**config.mk**
```make
export PLATFORM = ihp-sg13g2
export DESIGN_NAME = traffic_top
export DESIGN_NICKNAME = d
export VERILOG_FILES = /design/src/rtl/traffic_pkg.sv /design/src/rtl/traffic_tick_gen.sv /design/src/rtl/traffic_top.sv
export SDC_FILE = /design/constraint.sdc
export NUM_CORES = 1
export LEC_CHECK = 0
export BUFFER_PORTS_ARGS = -buffer_cell sg13g2_buf_2
export CORE_ASPECT_RATIO = 1.2
export CORE_MARGIN = 20
export CORE_UTILIZATION = 49
export DETAILED_ROUTE_END_ITERATION = 10
export PLACE_DENSITY = 0.8
export RECOVER_POWER = 25
export REMOVE_ABC_BUFFERS = 1
export SLEW_MARGIN = 20
export SYNTH_ARGS = -nofsm -noshare
export SYNTH_HDL_FRONTEND = slang
export SYNTH_HIERARCHICAL = 1
export SYNTH_SLANG_ARGS = --single-unit
```
**constraint.sdc**
```tcl
create_clock -name clk -period 1 [get_ports clk]
set_input_delay 0 -clock clk [delete_from_list [all_inputs] [get_ports clk]]
set_output_delay 0 -clock clk [all_outputs]
set_load 0.005 [all_outputs]
```
**src/rtl/traffic_pkg.sv**
```systemverilog
// Shared light codes, direction index and FSM state encoding for the traffic-light controller.
// TRAFFIC_ALL_RED_EN adds the all-red clearance state to the encoding.
package traffic_pkg;

  localparam logic [1:0] LT_RED    = 2'b00;
  localparam logic [1:0] LT_GREEN  = 2'b01;
  localparam logic [1:0] LT_YELLOW = 2'b10;

  typedef logic [1:0] dir_t;

  localparam dir_t DIR_E = 2'd0;
  localparam dir_t DIR_S = 2'd1;
  localparam dir_t DIR_W = 2'd2;
  localparam dir_t DIR_N = 2'd3;

  typedef enum logic [3:0] {
    StIdle,
    StEG, StEY,
    StSG, StSY,
    StWG, StWY,
    StNG, StNY
`ifdef TRAFFIC_ALL_RED_EN
    , StAllRed
`endif
  } state_e;

  function automatic dir_t state_dir(state_e s);
    case (s)
      StSG, StSY: return DIR_S;
      StWG, StWY: return DIR_W;
      StNG, StNY: return DIR_N;
      default:    return DIR_E;
    endcase
  endfunction

  function automatic state_e green_of(dir_t d);
    case (d)
      DIR_E:   return StEG;
      DIR_S:   return StSG;
      DIR_W:   return StWG;
      default: return StNG;
    endcase
  endfunction

  function automatic state_e yellow_of(state_e s);
    case (s)
      StEG:    return StEY;
      StSG:    return StSY;
      StWG:    return StWY;
      default: return StNY;
    endcase
  endfunction

  function automatic logic is_green(state_e s);
    return (s == StEG) || (s == StSG) || (s == StWG) || (s == StNG);
  endfunction

  function automatic logic is_yellow(state_e s);
    return (s == StEY) || (s == StSY) || (s == StWY) || (s == StNY);
  endfunction

endpackage

```
**src/rtl/traffic_tick_gen.sv**
```systemverilog
// Prescaler: tick is high in the cycle the count equals TICK_DIV-1, then the count wraps.
module traffic_tick_gen #(
  parameter int unsigned TICK_DIV = 1
) (
  input  logic clk,
  input  logic reset_n,
  input  logic clr,
  output logic tick
);

  localparam int unsigned CntW = (TICK_DIV > 1) ? $clog2(TICK_DIV) : 1;
  localparam logic [CntW-1:0] CntLast = CntW'(TICK_DIV - 1);

  logic [CntW-1:0] r_cnt;

  always_ff @(posedge clk or negedge reset_n) begin
    if (!reset_n) begin
      r_cnt <= '0;
    end else if (clr || (r_cnt == CntLast)) begin
      r_cnt <= '0;
    end else begin
      r_cnt <= r_cnt + CntW'(1);
    end
  end

  assign tick = (r_cnt == CntLast);

endmodule

```
**src/rtl/traffic_top.sv**
```systemverilog
// Four-way round-robin traffic-light controller (E, S, W, N) with registered light/countdown outputs.
// Define TRAFFIC_ALL_RED_EN to insert an all-red clearance phase after every yellow.
module traffic_top
  import traffic_pkg::*;
#(
  parameter int unsigned GREEN_T  = 8,
  parameter int unsigned YELLOW_T = 2,
  parameter int unsigned ALLRED_T = 1,
  parameter int unsigned TICK_DIV = 1
) (
  input  logic       clk,
  input  logic       reset_n,
  input  logic       i_start,
  output logic [3:0] o_e_ct,
  output logic [3:0] o_w_ct,
  output logic [3:0] o_s_ct,
  output logic [3:0] o_n_ct,
  output logic [1:0] o_e_wt,
  output logic [1:0] o_w_wt,
  output logic [1:0] o_s_wt,
  output logic [1:0] o_n_wt
);

  localparam logic [3:0] GreenCt  = 4'(GREEN_T);
  localparam logic [3:0] YellowCt = 4'(YELLOW_T);
  // An out-of-range timing configuration keeps the controller parked in IDLE.
  localparam bit CfgOk = (GREEN_T >= 1) && (GREEN_T <= 15) && (YELLOW_T >= 1) &&
                         (YELLOW_T <= 15) && (ALLRED_T >= 1) && (ALLRED_T <= 15) &&
                         (TICK_DIV >= 1);

  state_e          r_state, w_state_d;
  logic [3:0]      r_ct, w_ct_d;
  logic [3:0][1:0] r_wt, w_wt_d;
  logic [3:0][3:0] r_cto, w_cto_d;
  logic            w_tick;

`ifdef TRAFFIC_ALL_RED_EN
  localparam logic [3:0] AllRedCt = 4'(ALLRED_T);
  logic [3:0] r_clr_ct, w_clr_ct_d;
  dir_t       r_nxt_dir, w_nxt_dir_d;
`endif

  traffic_tick_gen #(
    .TICK_DIV (TICK_DIV)
  ) u_tick_gen (
    .clk     (clk),
    .reset_n (reset_n),
    .clr     (r_state == StIdle),
    .tick    (w_tick)
  );

  always_comb begin
    w_state_d = r_state;
    w_ct_d    = r_ct;
`ifdef TRAFFIC_ALL_RED_EN
    w_clr_ct_d  = r_clr_ct;
    w_nxt_dir_d = r_nxt_dir;
`endif
    unique case (r_state)
      StIdle: begin
        if (i_start && CfgOk) begin
          w_state_d = StEG;
          w_ct_d    = GreenCt;
        end
      end
      StEG, StSG, StWG, StNG: begin
        if (w_tick) begin
          if (r_ct > 4'd1) begin
            w_ct_d = r_ct - 4'd1;
          end else begin
            w_state_d = yellow_of(r_state);
            w_ct_d    = YellowCt;
          end
        end
      end
      StEY, StSY, StWY, StNY: begin
        if (w_tick) begin
          if (r_ct > 4'd1) begin
            w_ct_d = r_ct - 4'd1;
          end else begin
`ifdef TRAFFIC_ALL_RED_EN
            w_state_d   = StAllRed;
            w_ct_d      = '0;
            w_clr_ct_d  = AllRedCt;
            w_nxt_dir_d = dir_t'(state_dir(r_state) + 2'd1);
`else
            w_state_d = green_of(dir_t'(state_dir(r_state) + 2'd1));
            w_ct_d    = GreenCt;
`endif
          end
        end
      end
`ifdef TRAFFIC_ALL_RED_EN
      StAllRed: begin
        if (w_tick) begin
          if (r_clr_ct > 4'd1) begin
            w_clr_ct_d = r_clr_ct - 4'd1;
          end else begin
            w_state_d = green_of(r_nxt_dir);
            w_ct_d    = GreenCt;
          end
        end
      end
`endif
      default: begin
        w_state_d = StIdle;
        w_ct_d    = '0;
      end
    endcase
  end

  // Outputs are decoded from the next state so they register alongside it.
  always_comb begin
    w_wt_d  = '0;
    w_cto_d = '0;
    if (is_green(w_state_d) || is_yellow(w_state_d)) begin
      w_wt_d[state_dir(w_state_d)]  = is_green(w_state_d) ? LT_GREEN : LT_YELLOW;
      w_cto_d[state_dir(w_state_d)] = w_ct_d;
    end
  end

  always_ff @(posedge clk or negedge reset_n) begin
    if (!reset_n) begin
      r_state <= StIdle;
      r_ct    <= '0;
      r_wt    <= '0;
      r_cto   <= '0;
`ifdef TRAFFIC_ALL_RED_EN
      r_clr_ct  <= '0;
      r_nxt_dir <= DIR_E;
`endif
    end else begin
      r_state <= w_state_d;
      r_ct    <= w_ct_d;
      r_wt    <= w_wt_d;
      r_cto   <= w_cto_d;
`ifdef TRAFFIC_ALL_RED_EN
      r_clr_ct  <= w_clr_ct_d;
      r_nxt_dir <= w_nxt_dir_d;
`endif
    end
  end

  assign o_e_wt = r_wt[DIR_E];
  assign o_s_wt = r_wt[DIR_S];
  assign o_w_wt = r_wt[DIR_W];
  assign o_n_wt = r_wt[DIR_N];
  assign o_e_ct = r_cto[DIR_E];
  assign o_s_ct = r_cto[DIR_S];
  assign o_w_ct = r_cto[DIR_W];
  assign o_n_ct = r_cto[DIR_N];

endmodule

```
==> results of run 1 <==
[final timing paths]
check                           start         end  slack, ps  cells after the start
max                        r_state[1]   o_e_ct[1]        -60                      8
min                           reset_n  r_state[3]        100                      1
max reg2reg                r_state[1]   o_e_ct[1]        -60                      8
min reg2reg                r_state[2]   o_e_wt[1]        400                      2
max in group asynchronous     reset_n  r_state[2]        600                      2
min in group clk              i_start   o_e_wt[0]        170                      4
[routing by layer]
metal,track usage (%),wire [um]
Metal2,17.7,2890
Metal3,6.81,1690
Metal4,0.822,415
Metal5,0,0
[worst register-to-register path, stage by stage (launching register included)]
cell      delay, ps
dfrbpq_2        200
nor3_2          130
buf_8           110
nand2b_1         80
buf_2           100
a21oi_2          70
a221oi_1         50
buf_2           120
and2_1           80
[power by group]
group          internal [uW]  switching, uW
combinational            871            969
clock                    331            270
sequential              2280            108
[state kept, by name, indices dropped and copies added, names as in the netlist]
| name | cells |
|---|---|
| o_e_wt | 2 |
| r_state | 4 |
| o_n_ct | 4 |
| o_s_wt | 2 |
| r_ct | 4 |
| o_n_wt | 1 |
| o_w_wt | 2 |
| o_s_ct | 4 |
| o_e_ct | 4 |
| o_w_ct | 4 |
[through the flow]
stage	area, sq um	instances	hold WS [ps]	power, uW	TNS, ps
finish	3300	215	96.2	4820	-601
global route	3300	215	84.8	5080	-1660
CTS	3230	210	8.65	4720	-64.5
detailed placement	2990	196	223	3950	-943
global placement	2990	196	222	3850	-109
floorplan	2440	129	97.0	3200	-8.44
[layout by cell type, fill, tap and decap left out]
master / instances
inv_2: 1
nor2b_2: 2
nand3_1: 4
buf_1: 37
nor2b_1: 3
nand2_2: 1
and4_1: 1
a21oi_2: 5
o21ai_1: 6
and2_1: 4
mux2_1: 2
and2_2: 1
a21oi_1: 5
nand2_1: 3
buf_4: 11
nor3_1: 2
buf_8: 1
tiehi: 1
nand2b_2: 1
a21o_1: 1
xnor2_1: 4
nand3b_1: 2
a22oi_1: 2
dfrbpq_1: 27
nor4_1: 2
nor3_2: 3
dfrbpq_2: 4
buf_2: 36
or2_1: 2
and3_1: 1
inv_1: 5
a21o_2: 1
nand2b_1: 7
a221oi_1: 2
nor2_2: 7
nor2_1: 18
[area by class of cell]
cell class | count | area share [%]
Tie cell | 1 | 0.220
Clock buffer | 9 | 3.95
Clock inverter | 1 | 0.165
Inverter | 5 | 0.879
Sequential cell | 31 | 46.2
Timing Repair Buffer | 76 | 19.6
Multi-Input combinational cell | 92 | 29.0
[timing repair]
action	4_1_cts	5_1_grt
pin swaps	10	7
setup endpoints to repair	20	25
setup buffers	4	5
gates resized for setup	14	14
==> key figures, run 1 <==
Floorplan
  – Die X: 106 um
  – Boundary Pins: 27
  – Rows: 20
  – Core region area: slightly below 5000 sq um
  – Tap Count: 0
  – Starting Density: 51.4%
  – Die area: 12600 sq um
  – Die height: 119 um

Final layout
  – Register Area: 1530 sq um
  – Final Net Count: 219
  – Number of inserted diodes: 0
  – Core Util, Final: 66.9%
  – Multi-input logic area: 958 sq um
  – Fraction of layout cells with a size suffix above 1: 34.4%
  – Fillcell total: 236
  – Area growth syn-to-layout: 30.3%

Global routing
  – Largest net degree at the start of global routing: 9
  – Global-route wire length before repair: 7.83 mm
  – GRT Util Overall: 5.96%
  – Grt ovf: 0
  – Vias in the first global route: approximately 1200
  – Initial antenna violation count: 0

Power and ir drop
  – Pleak: 0.123 uW
  – Pwr dens: 1460 nW/um^2
  – Peak supply drop: 10.5 mV

Run
  – Max Cap Viol: 0

Clock tree
  – Clock sinks: 31
  – Deepest clock path buffer count: 2
  – Later-pin clock latency in the skew report: roughly 210 ps
  – CTS tree: done
  – CTS H-tree depth: 3
  – CTS Hold Bufs: 0
  – Clock Tree Root: buf_4
  – CTS buffer count: 9
  – Clock transition at the registers of the reported paths: around 40 ps

Timing
  – Final Cycle Share: 106%
  – Final Skew: 5.79 ps
  – Max-fanout violation count: 0
  – Fin. Hold Viols: 0
  – RSZ-0062 raised after global routing: true
  – # setup viols final: 19
  – Post-route minimum period: 1060 ps
  – Final-report max-slew violation count: 0
  – Highest clock rate: 942 MHz
  – Least-Margin Pin Slew: between 200 and 250 ps
  – Worst slew margin: roughly nine tenths
  – Final WS setup: -61.4 ps

Critical path
  – CP cell instances: nor3_2 -> buf_8 -> nand2b_1 -> buf_2 -> a21oi_2 -> a221oi_1 -> buf_2 -> and2_1
  – Highest fanout seen on the critical path: 6
  – Critical Path End Type: flip-flop
  – Slowest stage cell on the critical path: dfrbpq_2
  – Crit path top cell by count: buf_2
  – Buf/Inv on CP: 3
  – Worst Path Arrival: 1160 ps
  – Top Family by Delay on Critical Path: buffers and inverters
  – Worst Path Class, Setup: reg2reg
  – Worst EP required: 1100 ps
  – Startpoint Class: flip-flop
  – Max incr delay on CP: approximately 200 ps

Place
  – Port bufs: 26
  – Final HPWL DP: approximately 3.7 mm
  – GPL Wtd Cong: 0.464
  – Place WS: -81.2 ps

Drt
  – Final wirelength: 4.99 mm
  – Via Count: roughly 1300
  – Via density: 5.88
  – Initial DRC count: 95
  – Drc violations: 0
  – Wire per inst: 23.2 um
  – 1st-pass router iterations: 4
  – DRT antenna net count: 0

Yosys
  – Synth Area per Inst: 18.7 sq um
  – Mapped cell area: 2540 sq um
  – Post-synthesis cell count: 136
  – Synth warn: 4

Min path
  – Worst Hold Class: in2async

Run status
  – Failing checks: negative setup slack
  – Status: finished with violations
No activity file was read; power rests on OpenSTA's default activity.
==> run 2: changes to the inputs <==
--- a/config.mk
+++ b/config.mk
@@ -9,6 +9,7 @@
 export CORE_ASPECT_RATIO = 1.2
 export CORE_MARGIN = 20
 export CORE_UTILIZATION = 49
+export CTS_BUF_LIST = sg13g2_buf_16
 export DETAILED_ROUTE_END_ITERATION = 10
 export PLACE_DENSITY = 0.8
 export RECOVER_POWER = 25
==> run 2 against run 1 <==
The flow still finishes with violations (negative setup slack). Die area stayed put. Maximum frequency is 12% lower. Sequential share of layout area is 4.7 points lower. Register-to-register slack worse by 150 ps. Utilization is 7.5 points higher. Critical endpoint is now o_w_ct[3].
==> key figures, run 2 (synthesis gave the netlist of run 1 again) <==
Global routing
  – Largest net degree at the start of global routing: 9 (unchanged)
  – Vias in the first global route: 1251 (+4.0%)
  – Global-route wire length before repair: 8.54 mm (+9.0%)
  – Initial antenna violation count: 0 (unchanged)
  – GRT Util Overall: 6.41% (+0.46 points)
  – Grt ovf: 0 (unchanged)

Drt
  – DRT antenna net count: 0 (unchanged)
  – Final wirelength: 6.78 mm (+36%)
  – Via Count: 1421 (+12%)
  – Wire per inst: 31.4 um (+35%)
  – Drc violations: 0 (unchanged)
  – 1st-pass router iterations: 4 (unchanged)
  – Initial DRC count: 111 (+17%)
  – Via density: 6.58 (+12%)

Final layout
  – Most common cell after layout, fill and taps aside: buf_1
  – Fillcell total: 185 (-22%)
  – Most frequent cells in the layout: buf_1, buf_2, dfrbpq_1
  – Number of inserted diodes: 0 (unchanged)
  – Final Net Count: 220 (+0.46%)
  – Fraction of layout cells with a size suffix above 1: 38.4% (+4.0 points)
  – Area growth syn-to-layout: 44.9%

Timing
  – Final Cycle Share: 121% (+15 points)
  – Final Skew: 2.54 ps (-3.26 ps)
  – Max-fanout violation count: 0 (unchanged)
  – Highest clock rate: 828 MHz (-12%)
  – Fin. Hold Viols: 0 (unchanged)
  – Least-Margin Pin Slew: 269 ps (+34.7 ps)
  – Worst slew margin: 89.3% (-1.4 points)
  – RSZ-0062 raised after global routing: true
  – Final-report max-slew violation count: 0 (unchanged)
  – Final WS setup: -208 ps (-146 ps)
  – # setup viols final: 23 (+4)
  – Post-route minimum period: 1210 ps (+146 ps)

Clock tree
  – Clock sinks: 31 (unchanged)
  – CTS buffer count: 9 (unchanged)
  – CTS H-tree depth: 3 (unchanged)
  – Deepest clock path buffer count: 2 (unchanged)
  – Later-pin clock latency in the skew report: 160 ps (-50 ps)
  – CTS tree: done
  – Clock Tree Root: buf_16
  – Clock transition at the registers of the reported paths: 20 ps (-20 ps)

Power and ir drop
  – Overall power: 6280 uW (+30%)
  – Pwr dens: 1710 nW/um^2 (+17%)
  – Pleak: 0.116 uW (-6.2%)
  – Peak supply drop: 11.6 mV (+10%)

Place
  – GPL Wtd Cong: 0.464 (unchanged)
  – Place WS: -81.2 ps (unchanged)
  – Final HPWL DP: 3.70 mm (unchanged)
  – Port bufs: 26 (unchanged)

Floorplan
  – Die height: 119 um (unchanged)
  – Rows: 20 (unchanged)
  – Tap Count: 0 (unchanged)
  – Boundary Pins: 27 (unchanged)
  – Starting Density: 51.4% (unchanged)
  – Die area: 12600 sq um (unchanged)
  – Die X: 106 um (unchanged)
  – Core region area: 4940 sq um (unchanged)

Critical path
  – Highest fanout seen on the critical path: 6 (unchanged)
  – Worst EP required: 1020 ps (-80 ps)
  – Startpoint Class: flip-flop
  – Worst Path Arrival: 1230 ps (+70 ps)
  – Critical Path End Type: flip-flop
  – Worst Path Class, Setup: reg2reg

Run
  – Max Cap Viol: 0 (unchanged)

Min path
  – Worst Hold Class: in2async

Run status
  – Status: finished with violations
  – Failing checks: negative setup slack
run 2: cell count changes in the layout (fill, tap and decap cells not counted), sizes merged:
cell,previous run,this run
buf,85,86
run 2: worst paths after layout:
path / start / to / slack, ps / depth (start not counted)
max: r_ct[2] / o_w_ct[3] / -210 / 6
min: reset_n / r_state[3] / 160 / 1
max reg2reg: r_ct[2] / o_w_ct[3] / -210 / 6
min reg2reg: r_state[2] / o_e_wt[1] / 420 / 2
max in group asynchronous: reset_n / r_ct[0] / 540 / 2
min in group clk: i_start / o_e_wt[0] / 220 / 4
run 2: power breakdown:
group | internal (uW) | switching, uW
Sequential | 2280 | 130
Clock | 1310 | 447
Combinational | 943 | 1170
Total | 4530 | 1750
run 2: timing repair:
item | 4_1_cts | 5_1_grt
hold buffers | 0 | 0
gates resized for setup | 15 | 26
endpoints found under the hold margin | 0 | 0
pin swaps | 11 | 13
endpoints found under the setup margin | 22 | 28
setup buffers | 6 | 4
run 2: through the flow:
stage / TNS (ps) / hold WS [ps] / util, % / std cells / instance area, sq um
after floorplan: -8.44 / 97.0 / - / 129 / 2440
after global placement: -109 / 222 / 60.6 / 196 / 2990
after detailed placement: -943 / 223 / 60.6 / 196 / 2990
after CTS: -247 / 70.6 / 71.5 / 212 / 3530
after global routing: -2780 / 149 / 74.5 / 216 / 3680
final: -1720 / 159 / 74.5 / 216 / 3680
run 2: critical path: stages, from the launching register on:
cell and delay [ps]:
dfrbpq_1 180, nor2_2 130, buf_1 120, nand3b_1 120, a221oi_1 270, a21oi_2 140
nor2_1 110
run 2: cell type report:
cell class / instances / area [sq um] / share of cell area (%)
multi-input combinational: 92 / 1010 / 27.3
clock buffer: 9 / 408 / 11.1
sequential: 31 / 1530 / 41.5
clock inverter: 1 / 5.44 / 0.148
inverter: 5 / 30.8 / 0.839
tie: 1 / 7.26 / 0.197
timing repair buffer: 77 / 693 / 18.9
run 2: routing by layer:
metal   global-route usage [%]  wire length, um
Metal5                       0               14
Metal3                    6.90             2300
Metal4                    1.25              841
Metal2                    19.3             3620
